`src/rtl/game_pkg.sv`:
```
// ---------------------------------------------------------------------------
// Module : game_pkg
// Brief  : Shared state encoding, BCD limits and score helper for the math game.
// Rev    : 1.0  initial release
// ---------------------------------------------------------------------------
`default_nettype none

package game_pkg;

   localparam logic [2:0] IDLE    = 3'd0;
   localparam logic [2:0] ARM     = 3'd1;
   localparam logic [2:0] PLAY    = 3'd2;
   localparam logic [2:0] CORRECT = 3'd3;
   localparam logic [2:0] MISS    = 3'd4;
   localparam logic [2:0] OVER    = 3'd5;

   localparam logic [3:0] BCD_MAX   = 4'd9;
   localparam logic [7:0] SCORE_MAX = 8'h99;

   // Two-digit BCD increment that sticks at 99 instead of wrapping.
   function automatic logic [7:0] bcd_inc(input logic [7:0] v);
      if (v == SCORE_MAX)
         return v;
      else if (v[3:0] == BCD_MAX)
         return {v[7:4] + 4'd1, 4'd0};
      else
         return {v[7:4], v[3:0] + 4'd1};
   endfunction

endpackage

`default_nettype wire

```
`src/rtl/bcd_score_counter.sv`:
```
// ---------------------------------------------------------------------------
// Module : bcd_score_counter
// Brief  : Saturating 2-digit BCD score register with clear and increment.
// Rev    : 1.0  initial release
// ---------------------------------------------------------------------------
`default_nettype none

module bcd_score_counter
   import game_pkg::*;
(
   input  logic       Clock,
   input  logic       Reset,
   input  logic       Clear,
   input  logic       Inc,
   output logic [3:0] Tens,
   output logic [3:0] Ones
);

   logic [7:0] r_score;

   always_ff @(posedge Clock) begin
      if (Reset || Clear)
         r_score <= 8'h00;
      else if (Inc)
         r_score <= bcd_inc(r_score);
   end

   assign Tens = r_score[7:4];
   assign Ones = r_score[3:0];

endmodule

`default_nettype wire

```
`src/rtl/round_controller.sv`:
```
// ---------------------------------------------------------------------------
// Module : round_controller
// Brief  : Round sequencer for the binary math game: drives the countdown
//          timer, judges answers, keeps BCD score, lives and flash feedback.
//          Macro ROUND_LIVES_EN enables multi-life play (LIVES lives).
// Rev    : 1.0  initial release
// ---------------------------------------------------------------------------
`default_nettype none

module round_controller
   import game_pkg::*;
#(
   parameter int LIVES        = 3,
   parameter int FLASH_CYCLES = 4,
   parameter int MISS_CYCLES  = 4
) (
   input  logic       Clock,
   input  logic       Reset,
   input  logic       Start,
   input  logic       Submit,
   input  logic       Correct,
   input  logic       TimeUp,
   output logic       TimerEnable,
   output logic       TimerReconfig,
   output logic       NewProblem,
   output logic [3:0] ScoreTens,
   output logic [3:0] ScoreOnes,
   output logic [1:0] Lives,
   output logic       Flash,
   output logic       GameOver
);

   localparam int c_HOLD_MAX = (FLASH_CYCLES > MISS_CYCLES) ? FLASH_CYCLES : MISS_CYCLES;
   localparam int c_CW       = $clog2(c_HOLD_MAX + 1);
   localparam logic [c_CW-1:0] c_FLASH_LOAD = c_CW'(FLASH_CYCLES - 1);
   localparam logic [c_CW-1:0] c_MISS_LOAD  = c_CW'(MISS_CYCLES - 1);

`ifdef ROUND_LIVES_EN
   localparam logic [1:0] c_LIVES_INIT = 2'(LIVES);
`else
   // Single-life play: the LIVES parameter has no effect on the start value.
   localparam logic [1:0] c_LIVES_INIT = (LIVES > 0) ? 2'd1 : 2'd1;
`endif

   logic [2:0]      r_state;
   logic [1:0]      r_lives;
   logic [c_CW-1:0] r_flash_cnt;
   logic            r_play_first;
   logic            w_hit;
   logic            w_start_game;

   assign w_hit        = (r_state == PLAY) && Submit && Correct;
   assign w_start_game = ((r_state == IDLE) || (r_state == OVER)) && Start;

   always_ff @(posedge Clock) begin
      if (Reset) begin
         r_state      <= IDLE;
         r_lives      <= c_LIVES_INIT;
         r_flash_cnt  <= '0;
         r_play_first <= 1'b0;
      end else begin
         r_play_first <= 1'b0;
         case (r_state)
            IDLE, OVER: begin
               if (Start) begin
                  r_state <= ARM;
                  r_lives <= c_LIVES_INIT;
               end
            end
            ARM: begin
               r_state      <= PLAY;
               r_play_first <= 1'b1;
            end
            PLAY: begin
               // A correct answer beats a simultaneous TimeUp; TimeUp is
               // masked while the timer is still reloading.
               if (Submit && Correct) begin
                  r_state     <= CORRECT;
                  r_flash_cnt <= c_FLASH_LOAD;
               end else if (Submit || (TimeUp && !r_play_first)) begin
                  r_state     <= MISS;
                  r_lives     <= r_lives - 2'd1;
                  r_flash_cnt <= c_MISS_LOAD;
               end
            end
            CORRECT: begin
               if (r_flash_cnt == '0)
                  r_state <= ARM;
               else
                  r_flash_cnt <= r_flash_cnt - 1'b1;
            end
            MISS: begin
               if (r_flash_cnt == '0)
                  r_state <= (r_lives == 2'd0) ? OVER : ARM;
               else
                  r_flash_cnt <= r_flash_cnt - 1'b1;
            end
            default: begin
               r_state <= IDLE;
            end
         endcase
      end
   end

   bcd_score_counter u_score (
      .Clock (Clock),
      .Reset (Reset),
      .Clear (w_start_game),
      .Inc   (w_hit),
      .Tens  (ScoreTens),
      .Ones  (ScoreOnes)
   );

   assign TimerEnable   = (r_state == PLAY);
   assign TimerReconfig = (r_state == ARM);
   assign NewProblem    = (r_state == ARM);
   assign Flash         = (r_state == CORRECT) || (r_state == MISS);
   assign GameOver      = (r_state == OVER);
   assign Lives         = r_lives;

endmodule

`default_nettype wire

```
`config.mk`:
```
export PLATFORM = ihp-sg13g2
export DESIGN_NAME = round_controller
export DESIGN_NICKNAME = d
export VERILOG_FILES = /design/src/rtl/game_pkg.sv /design/src/rtl/bcd_score_counter.sv /design/src/rtl/round_controller.sv
export SDC_FILE = /design/constraint.sdc
export NUM_CORES = 1
export LEC_CHECK = 0
export BUFFER_PORTS_ARGS = -buffer_cell sg13g2_buf_4
export CORE_MARGIN = 24
export CORE_UTILIZATION = 40
export CTS_BUF_LIST = sg13g2_buf_16
export CTS_CLUSTER_SIZE = 6
export DETAILED_ROUTE_END_ITERATION = 16
export SLEW_MARGIN = 40
export SYNTH_ARGS = -nofsm -noshare
export SYNTH_HDL_FRONTEND = slang
export SYNTH_SLANG_ARGS = --single-unit
```
`constraint.sdc`:
```
create_clock -name Clock -period 2.3 [get_ports Clock]
set_input_delay 0.46 -clock Clock [delete_from_list [all_inputs] [get_ports Clock]]
set_output_delay 0.46 -clock Clock [all_outputs]
set_load 0.01 [all_outputs]
```
---- Word-level counts from Yosys, hierarchy flattened ----
Cells that the tools add are included.
cells by class
  equality and inequality tests ........... 14
  add/subtract/negate cells ............... 4
  bitwise gates (word level) .............. 1
  reductions and logical operators ........ 22
  multiplexer cells ....................... 17
operator list
  cell                 number
  $mux 3               9
  $pmux 3 s5           1
  $ne 2x2->1 const B   5
  $add 4x1->4 const B  2
  $eq 8x8->1 const B   1
  $reduce_and 4->1     2
  $eq 3x2->1 const B   2
  $eq 3x3->1 const B   2
  $logic_not 3->1      2
  $mux 2               3
  $pmux 3 s2           1
  $reduce_and 3->1     2
  $logic_and 1x1->1    5
  $eq 4x4->1 const B   1
  $logic_or 1x1->1     4
  $mux 4               1
  $pmux 2 s2           1
  $reduce_bool 2->1    2
  $reduce_or 2->1      2
  $eq 3x1->1 const B   1
  $ne 3x1->1 const B   1
  $sub 3x1->3 const B  1
  $logic_not 2->1      1
  $ne 2x1->1 const B   1
  other kinds (5)      5
word-level totals
  output and inout port bits .............. 15
  input port bits ......................... 6
  word-level logic and storage cells ...... 64
  register bits after elaboration ......... 17

---- Longest topological paths before layout ----
Gate-level depths: netlist of run 1.
  depth in word-level cells ............... 6
  depth in mapped cells ................... 6
  mapped depth without buffers ............ 4

---- Modules after synthesis ----
A second synthesis of run 1 with hierarchy kept.
second synthesis, totals
  cells, all modules ...................... 124
  area, all modules ....................... 1845.1 um^2
by module, submodules not included
  module             instances  cells an instance  sequential area each (um^2)  area each (um^2)
  round_controller   1          74                 440.9                        1061.3
  bcd_score_counter  1          50                 391.9                        783.8

---- Least setup slack after synthesis of run 1 ----
Ideal clock, no wire load.
  path type ............................... input to register
  start point ............................. input Correct
  end point ............................... register u_score.r_score[5]
  library setup time ...................... 0.122 ns
  arrival time ............................ 1.191 ns
  stages .................................. 4
  path buffers ............................ 0
  setup slack ............................. 0.987 ns
  required time ........................... 2.178 ns
  cell sequence ........................... and2_1 > nand4_1 > nor4_2 > mux2_1
between the ends
  cells in the longest elaborated chain, start to end .. 2
ends and longest elaborated chain
  what                               line                     RTL
  start: declaration                 round_controller.sv:21   input logic Correct,
  $logic_and 1x1->1                  round_controller.sv:52   assign w_hit = (r_state == PLAY) && Submit && Correct;
  $reduce_and 3->1 (no source line)  -
  end signal: assignment             bcd_score_counter.sv:25  r_score <= bcd_inc(r_score);
  end: declaration                   bcd_score_counter.sv:19  logic [7:0] r_score;
No other way between the ends.
A chain may end at the register's enable or synchronous reset.

---- Worst setup path after layout of run 1 ----
  start point ............................. register r_state[2]
  end point ............................... output Flash
between the ends
  cells in the longest elaborated chain, start to end .. 2
  elaborated cells on any way between the ends .. 3
  classes of those cells .................. eq/ne: 2; reduce/logical: 1
ends and longest elaborated chain
  what                                             line                     RTL
  start: declaration                               round_controller.sv:45   logic [2:0] r_state;
  start signal: assignment                         round_controller.sv:94   r_state <= (r_lives == 2'd0) ? OVER : ARM;
  $eq 3x2->1 / $eq 3x3->1 (equally long branches)  round_controller.sv:117  assign Flash = (r_state == CORRECT) || (r_state == MISS);
  $logic_or 1x1->1 *                               round_controller.sv:117
  end: declaration                                 round_controller.sv:29   output logic Flash,
Mark *: on every way between the ends. The rest lies on a longest branch, timed or not.

==> out/metrics.yaml, run 1 <==
cts:
  cts_hold_buf: 0
  clk_pin_slew_worst_paths_ns: 0.02
  cts_tree: "done"
  max-clock-path-buffers: 2
  cts_resized: 0
  cts_root_buf: "buf_16"
  cts_setup_buffers: 0
  numCtsBuffers: 5
  htreeDepth: 2
  cts_sinks: 17
  insertion_delay_ns: 0.13
grt:
  grt_usage_pct: 4.10
  grt_pass1_wl_mm: 6.35
  antenna_found_initial: 0
  overflow: 0
  grt_max_degree: 9
  first_global_vias: 1055
finish:
  areaGrowthSynthToFinish_pct: 29.7
  num_antenna_cells: 0
  drive_above_1_share_pct: 15.3
  finalInstanceArea_um2: 2570
  final_nets: 181
  postLayoutCoreUtil_pct: 57.2
placed_design:
  io_buffers: 20
  place_area_um2: 2330
  hpwl_mm: 3.10
  dpl_worst_slack_ns: 0.782
  gp_routability_congestion: 0.482
sta:
  drv_fanout: 0
  maxSlewViolCount: 0
  finalCriticalPeriod_ns: 1.53
  final-setup-viol-count: 0
  setup_tns_ns: 0
  period_share_pct: 66.7
  rsz0062_at_grt: "no"
  skew_ns: 0.000982
  fin_ws_ns: 0.766
  tightestPinTransition_ns: 0.309
  maxSlewHeadroom_pct: 87.7
  max_freq_ghz: 0.652
  final_hold_viol_count: 0
logic_synthesis:
  avgSynthCellArea_um2: 14.8
  seq_area_frac_synth_pct: 42.0
  synth_cells: 134
  ys_seq_elements: 17
  ys_warn_count: 1
  post-synth-top-count-cell: "dfrbpq_1"
  synth.largest_area_cell: "dfrbpq_1"
  ys_top_cells_by_count: "dfrbpq_1 (17), a21oi_1 (11), o21ai_1 (11), nand2b_1 (10), nor2_1 (10)"
  synth.distinct_cells: 28
  netlist_top_cells_area: "dfrbpq_1 (42%), a21oi_1 (5.0%), o21ai_1 (5.0%)"
  yosysTopAreaCellShare_pct: 42.0
  synth_area_um2: 1980
  synth-main-ff-cell: "dfrbpq_1"
power:
  power_density_nw_per_um2: 357
  leakagePower_uw: 0.139
  total_power_uw: 920
  peakVddDrop_mv: 3.98
floorplanning:
  die_x_um: 118
  io_pins: 21
  taps: 0
  start_util_pct: 44.1
  dieArea_um2: 14000
  fp-row-count: 17
  die_y_um: 118
  fp.coreArea_um2: 4500
outcome:
  status: "finished clean"
setup_path:
  cp_slowest_cell: "o21ai_1"
  worstSetupPathType: "reg2out"
  cp.arrival_ns: 1.07
  worstPathMaxFanout: 8
  crit_chain: "buf_1 -> nand2b_1 -> o21ai_1 -> buf_4"
  cp-start-kind: "flop"
  max_stage_delay_ns: 0.26
  end_kind: "primary output"
  cp_data_required_time_ns: 1.84
drt:
  first_iter_violations: 59
  drcViolationCount: 0
  via_per_inst: 5.80
  wl_per_cell_um: 21.7
  wl_mm: 3.81
  drt_pass1_iterations: 4
  vias: 1020
  ant_nets: 0
min_path:
  min_path_type: "reg2reg"
run:
  cap_violations: 0
[per-stage QoR]
step | hold WS, ns | instances
CTS | 0.301 | 176
global route | 0.318 | 176
global placement | 0.284 | 168
finish | 0.303 | 176
detailed placement | 0.295 | 168
floorplan | 0.267 | 150
[cell families after synthesis]
| group | share of synthesized area (%) |
|---|---|
| buf+inv | 7.31 |
| other cells | 0.366 |
| flops | 42.0 |
| mux | 1.83 |
| compound gates | 15.4 |
| simple gates | 31.6 |
| xor+xnor | 1.46 |
[state kept, by name, summed over array words and instances, names as in the netlist]
| name | flops |
|---|---|
| u_score.r_score | 8 |
| r_flash_cnt | 3 |
| r_state | 3 |
| Lives | 2 |
| r_play_first | 1 |
[power breakdown]
| group | total (uW) | internal [uW] | switching (uW) |
|---|---|---|---|
| registers | 419 | 412 | 7.02 |
| clock network | 426 | 320 | 107 |
| logic | 74.8 | 33.6 | 41.2 |
[cell type report]
class | count | area [um2]
clock buffer | 5 | 227
timing repair buffer | 25 | 327
fill | 247 | 1930
clock inverter | 3 | 16.3
multi-input combinational | 100 | 1000
inverter | 9 | 49.0
tie | 17 | 123
sequential | 17 | 833
[metal layers]
layer / wire (um) / track usage [%] / vias to the layer above / share of wire (%)
Metal1: - / - / 549 / -
Metal2: 2050 / 10.3 / 459 / 54
Metal3: 1720 / 6.53 / 12 / 45
Metal4: 38 / 0 / 0 / 1.0
Metal5: 0 / 0 / - / 0
[worst max-delay path: cells and delay by family (launching register included)]
family / cells / cell delay, ns
buffers and inverters: 2 / 0.35
AOI/OAI and AO/OA: 1 / 0.26
DFF: 1 / 0.20
and+or+nand+nor: 1 / 0.13
[cells in the final DEF, fill, tap and decap left out]
master	instances
nor2b_1	6
and4_1	2
a21o_1	1
o21ai_1	11
nand3_1	5
nor3_1	6
and2_1	6
xnor2_1	2
nor2_2	1
mux2_1	2
tiehi	17
nor2_1	10
nor4_2	1
inv_1	12
a21oi_1	11
nand4_1	2
dfrbpq_1	17
nand3b_1	4
buf_4	20
buf_16	5
a22oi_1	2
a221oi_1	5
or4_1	1
buf_1	5
or2_1	2
or3_1	3
nand2b_1	10
nand2_1	7
[final timing paths]
| path | from | to | slack, ns | depth (start not counted) |
|---|---|---|---|---|
| worst min-delay path | r_flash_cnt[2]$_SDFFE_PP0P_ | r_flash_cnt[2]$_SDFFE_PP0P_ | 0.30 | 2 |
| worst max-delay path | r_state[2]$_SDFFE_PP0P_ | Flash | 0.77 | 4 |
| worst min register to register | r_flash_cnt[2]$_SDFFE_PP0P_ | r_flash_cnt[2]$_SDFFE_PP0P_ | 0.30 | 2 |
| worst max register to register | r_state[1]$_SDFFE_PP0P_ | u_score.r_score[5]$_SDFFE_PP0P_ | 1.06 | 4 |
(Power assumes the default switching activity.)
==> inputs of run 2 (changes only) <==
==> constraint.sdc (replaced) <==
create_clock -name Clock -period 1.33 [get_ports Clock]
set_input_delay 0.266 -clock Clock [delete_from_list [all_inputs] [get_ports Clock]]
set_output_delay 0.266 -clock Clock [all_outputs]
set_load 0.01 [all_outputs]
==> run 2 against run 1 <==
Net effect:
- highest routed layer unchanged
- clock skew grew 0.0013 ns
- largest cell class unchanged
- sequential share of layout area down 0.27 points
- sequential cell count is the same
- total power grew 73%
- non-clock buffer count up 3
==> out/metrics.yaml, run 2 (synthesis results as in run 1) <==
outcome:
  status: "finished clean"
finish:
  areaGrowthSynthToFinish_pct: 30.8
  final_cell_mix: "buf_4 (20), dfrbpq_1 (17), tiehi (17), inv_1 (12)"
  num_antenna_cells: 0
  mostFrequentLayoutCell: "buf_4"
  fill_cells: 260
  postLayoutCoreUtil_pct: 57.7
  reg_top3: "u_score.r_score (8), r_flash_cnt (3), r_state (3)"
  drive_above_1_share_pct: 15.1
  largest_register_ffs: 8
  largest-register: "u_score.r_score"
  final_nets: 184
cts:
  cts_tree: "done"
  htreeDepth: 2
  clk_pin_slew_worst_paths_ns: 0.02
  cts_resized: 0
  max-clock-path-buffers: 2
  insertion_delay_ns: 0.13
  cts_sinks: 17
  numCtsBuffers: 5
  cts_root_buf: "buf_16"
setup_path:
  max_stage_delay_ns: 0.27
  cp.arrival_ns: 1.20
  crit_chain: "buf_4 -> and2_1 -> nand4_1 -> nor4_2 -> mux2_1"
  cp-start-kind: "primary input"
  worstSetupPathType: "in2reg"
  cp_slowest_cell: "nand4_1"
  worstPathMaxFanout: 7
  worstRegToRegCells: 4
  cp_data_required_time_ns: 1.34
  end_kind: "flop"
grt:
  grt_usage_pct: 4.02
  first_global_vias: 1034
  overflow: 0
  grt_max_degree: 9
  antenna_found_initial: 0
  grt_pass1_wl_mm: 6.18
floorplanning:
  taps: 0
  dieArea_um2: 14000
  die_y_um: 118
  io_pins: 21
  fp.coreArea_um2: 4500
  die_x_um: 118
  fp-row-count: 17
  start_util_pct: 44.1
drt:
  ant_nets: 0
  wl_mm: 3.84
  first_iter_violations: 107
  drt_pass1_iterations: 4
  wl_per_cell_um: 21.4
  via_per_inst: 5.54
  drcViolationCount: 0
  vias: 992
sta:
  skew_ns: 0.00227
  max_freq_ghz: 0.841
  drv_fanout: 0
  rsz0062_at_grt: "no"
  maxSlewViolCount: 0
  finalCriticalPeriod_ns: 1.19
  tightestPinTransition_ns: 0.261
  period_share_pct: 89.4
  final_hold_viol_count: 0
  maxSlewHeadroom_pct: 89.6
  final-setup-viol-count: 0
  setup_tns_ns: 0
power:
  power.share.clock_pct: 46.3
  power_density_nw_per_um2: 613
  intPower_uw: 1320
  pwr-share-seq_pct: 45.3
  leakagePower_uw: 0.133
  peakVddDrop_mv: 3.99
  p_sw_uw: 269
  p_comb_share_pct: 8.4
  swShare_pct: 16.9
placed_design:
  hpwl_mm: 3.03
  gp_routability_congestion: 0.484
  io_buffers: 20
min_path:
  min_path_cells: 2
  min_path_type: "in2reg"
run:
  cap_violations: 0
run 2: cell type report:
cell class | instances | area [um2] | share of cell area [%]
clock inverter | 3 | 16.3 | 0.629
inverter | 9 | 49.0 | 1.89
multi-input combinational | 100 | 1000 | 38.5
timing repair buffer | 28 | 348 | 13.4
sequential | 17 | 833 | 32.1
clock buffer | 5 | 227 | 8.74
tie | 17 | 123 | 4.75
run 2: repair_timing:
| item | 4_1_cts | 5_1_grt |
|---|---|---|
| hold buffers | 0 | 0 |
| setup endpoints to repair | 0 | 1 |
| setup buffers | 0 | 1 |
run 2: power groups by stage:
stage	Sequential [uW]	Clock, uW	Combinational [uW]
after global routing	723	779	150
after CTS	721	750	133
final	721	738	134
after floorplan	724	0	90.7
after detailed placement	726	0	132
after global placement	725	0	130
run 2: path summary, 6_finish.rpt:
path	startpoint	end	slack [ns]
hold reg to reg	r_flash_cnt[2]$_SDFFE_PP0P_	r_flash_cnt[2]$_SDFFE_PP0P_	0.30
hold / removal	Reset	r_state[0]$_SDFFE_PP0P_	0.28
setup / recovery	Submit	u_score.r_score[5]$_SDFFE_PP0P_	0.14
setup reg to reg	r_state[2]$_SDFFE_PP0P_	u_score.r_score[5]$_SDFFE_PP0P_	0.18
run 2: metal layers:
| metal | vias up | routed length (um) | track usage, % |
|---|---|---|---|
| Metal1 | 553 | - | - |
| Metal2 | 431 | 2080 | 10.0 |
| Metal3 | 8 | 1710 | 6.48 |
| Metal4 | 0 | 48 | 0 |
| Metal5 | - | 0 | 0 |
run 2: per-stage QoR:
stage / hold WS (ns) / cell area (um2) / power [uW] / instances / setup WS, ns
floorplan: 0.267 / 2100 / 815 / 150 / 0.211
global placement: 0.286 / 2350 / 855 / 170 / 0.0657
detailed placement: 0.297 / 2350 / 858 / 170 / 0.0251
CTS: 0.279 / 2590 / 1600 / 178 / 0.116
global route: 0.289 / 2600 / 1650 / 179 / 0.0769
finish: 0.284 / 2600 / 1590 / 179 / 0.141
run 2: worst max-delay path: cells and delay by family:
kind	cells	cell delay [ns]
and+or+nand+nor	3	0.66
muxes	1	0.20
buffers and inverters	1	0.08
==> inputs of run 3 (changes only) <==
--- a/config.mk
+++ b/config.mk
@@ -7,10 +7,12 @@
 export LEC_CHECK = 0
 export BUFFER_PORTS_ARGS = -buffer_cell sg13g2_buf_4
 export CORE_MARGIN = 24
-export CORE_UTILIZATION = 40
+export CORE_UTILIZATION = 50
 export CTS_BUF_LIST = sg13g2_buf_16
+export CTS_CLUSTER_DIAMETER = 120
 export CTS_CLUSTER_SIZE = 6
 export DETAILED_ROUTE_END_ITERATION = 16
+export PLACE_DENSITY = 0.76
 export SLEW_MARGIN = 40
 export SYNTH_ARGS = -nofsm -noshare
 export SYNTH_HDL_FRONTEND = slang
==> run 3 against run 2 <==
Net effect:
- core utilization rose by 10 points
- worst hold slack improved by 0.0089 ns
- non-clock buffer count fell by 2
- critical path depth did not move
- maximum frequency rose by 0.29%
- global-route usage rose by 0.42 points
- combinational power barely moved
- cell area fell by 0.49%
- worst setup slack improved by 0.0034 ns
- highest routed layer unchanged
- first-iteration DRC count fell by 14%
- clock skew fell by 0.00091 ns
- register-to-register slack improved by 0.05 ns
==> out/metrics.yaml, run 3 (synthesis results as in run 1) <==
grt:
  grt_usage_pct: 4.44
  grt_max_degree: 9
  first_global_vias: 1042
  grtUsagemetal3_pct: 7.31
  overflow: 0
  grt_use_metal4_pct: 0
  antenna_found_initial: 0
  grt-busiest-layer: "Metal2"
  globalRoutemetal2Util_pct: 10.9
  grt_pass1_wl_mm: 6.13
sta:
  final_hold_viol_count: 0
  period_share_pct: 89.2
  maxSlewViolCount: 0
  max_freq_ghz: 0.843
  final-setup-viol-count: 0
  maxSlewHeadroom_pct: 90.8
  setup_tns_ns: 0
  tightestPinTransition_ns: 0.231
  drv_fanout: 0
  rsz0062_at_grt: "no"
  skew_ns: 0.00137
  finalCriticalPeriod_ns: 1.19
setup_path:
  r2r-start: "r_state[0]$_SDFFE_PP0P_"
  worstRegToRegCells: 4
  cp.arrival_ns: 0.92
  r2r_slack_ns: 0.23
  cp-start-kind: "flop"
  crit_chain: "buf_1 -> inv_1 -> nand2_1 -> nor2_1 -> buf_4"
  worstPathMaxFanout: 7
  max_stage_delay_ns: 0.20
  worstSetupPathType: "reg2out"
  end_kind: "primary output"
  worstReg2RegEnd: "u_score.r_score[5]$_SDFFE_PP0P_"
  cp_slowest_cell: "dfrbpq_1"
  cp_data_required_time_ns: 1.06
drt:
  wl_per_cell_um: 20.7
  first_iter_violations: 92
  wl_mm: 3.66
  drcViolationCount: 0
  drt_pass1_iterations: 4
  ant_nets: 0
  via_per_inst: 5.61
  vias: 993
run:
  cap_violations: 0
power:
  power_density_nw_per_um2: 616
  peakVddDrop_mv: 3.57
  leakagePower_uw: 0.0915
finish:
  largest_register_ffs: 8
  drive_above_1_share_pct: 15.8
  instances_no_fill: 177
  reg_top3: "u_score.r_score (8), r_flash_cnt (3), r_state (3)"
  fill_cells: 199
  mostFrequentLayoutCell: "buf_4"
  largest-register: "u_score.r_score"
  areaGrowthSynthToFinish_pct: 30.2
  final_nets: 182
  num_antenna_cells: 0
  final_cell_mix: "buf_4 (20), dfrbpq_1 (17), tiehi (17), inv_1 (12)"
cts:
  cts_tree: "done"
  insertion_delay_ns: 0.13
  cts_setup_buffers: 0
  clk_pin_slew_worst_paths_ns: 0.02
  htreeDepth: 2
  numCtsBuffers: 5
  max-clock-path-buffers: 2
  cts_sinks: 17
  cts_hold_buf: 0
  cts_resized: 0
  cts_root_buf: "buf_16"
floorplanning:
  die_x_um: 111
  fp-row-count: 16
  start_util_pct: 52.2
  dieArea_um2: 12300
  io_pins: 21
  fp.coreArea_um2: 3800
  die_y_um: 111
  taps: 0
placed_design:
  hpwl_mm: 2.88
  dp_cells: 169
  gp_routability_congestion: 0.527
  io_buffers: 20
min_path:
  min_path_type: "reg2reg"
  min_path_cells: 2
  holdCritStartpoint: "r_flash_cnt[2]$_SDFFE_PP0P_"
  whs_endpoint: "r_flash_cnt[2]$_SDFFE_PP0P_"
outcome:
  status: "finished clean"
## run 3: cell count changes in the layout (fill, tap and decap cells not counted)
cell / previous run / this run
buf_1: 8 / 5
buf_2: 0 / 1
## run 3: per-stage QoR
step	hold WS, ns	setup slack [ns]	util, %	power [uW]	instance area, um2
floorplan	0.267	0.211	-	815	2100
global placement	0.283	0.135	61.5	853	2340
detailed placement	0.294	0.104	61.5	857	2340
CTS	0.300	0.133	67.9	1600	2580
global route	0.316	0.0309	67.9	1640	2580
finish	0.293	0.144	67.9	1590	2580
## run 3: area by class of cell
| type | count | area, um2 | share of cell area, % |
|---|---|---|---|
| Sequential cell | 17 | 833 | 32.2 |
| Timing Repair Buffer | 26 | 336 | 13.0 |
| Inverter | 9 | 49.0 | 1.90 |
| Clock inverter | 3 | 16.3 | 0.632 |
| Multi-Input combinational cell | 100 | 1000 | 38.7 |
| Clock buffer | 5 | 227 | 8.78 |
| Tie cell | 17 | 123 | 4.78 |
## run 3: how the worst max path moves through the flow
| stage | start | slack, ns | endpoint |
|---|---|---|---|
| after global routing | r_state[1]$_SDFFE_PP0P_ | 0.03 | NewProblem |
| final | r_state[1]$_SDFFE_PP0P_ | 0.14 | NewProblem |
| after detailed placement | Submit | 0.10 | u_score.r_score[5]$_SDFFE_PP0P_ |
| after floorplan | Correct | 0.21 | u_score.r_score[5]$_SDFFE_PP0P_ |
| after CTS | r_state[1]$_SDFFE_PP0P_ | 0.13 | NewProblem |
| after global placement | Submit | 0.13 | u_score.r_score[5]$_SDFFE_PP0P_ |
## run 3: critical path: cells and delay by family, from the launching register on
family / cells / cell delay [ns]
buf+inv: 3 / 0.38
flops: 1 / 0.20
simple gates: 2 / 0.22
## run 3: power breakdown
part	switching, uW	total [uW]	internal (uW)
clock	185	738	553
sequential	11.7	723	712
combinational	72.6	131	58.5
## run 3: routing by layer
| metal | up-vias | wire length, um |
|---|---|---|
| Metal4 | 0 | 38 |
| Metal5 | - | 0 |
| Metal3 | 12 | 1690 |
| Metal2 | 435 | 1940 |
| Metal1 | 546 | - |
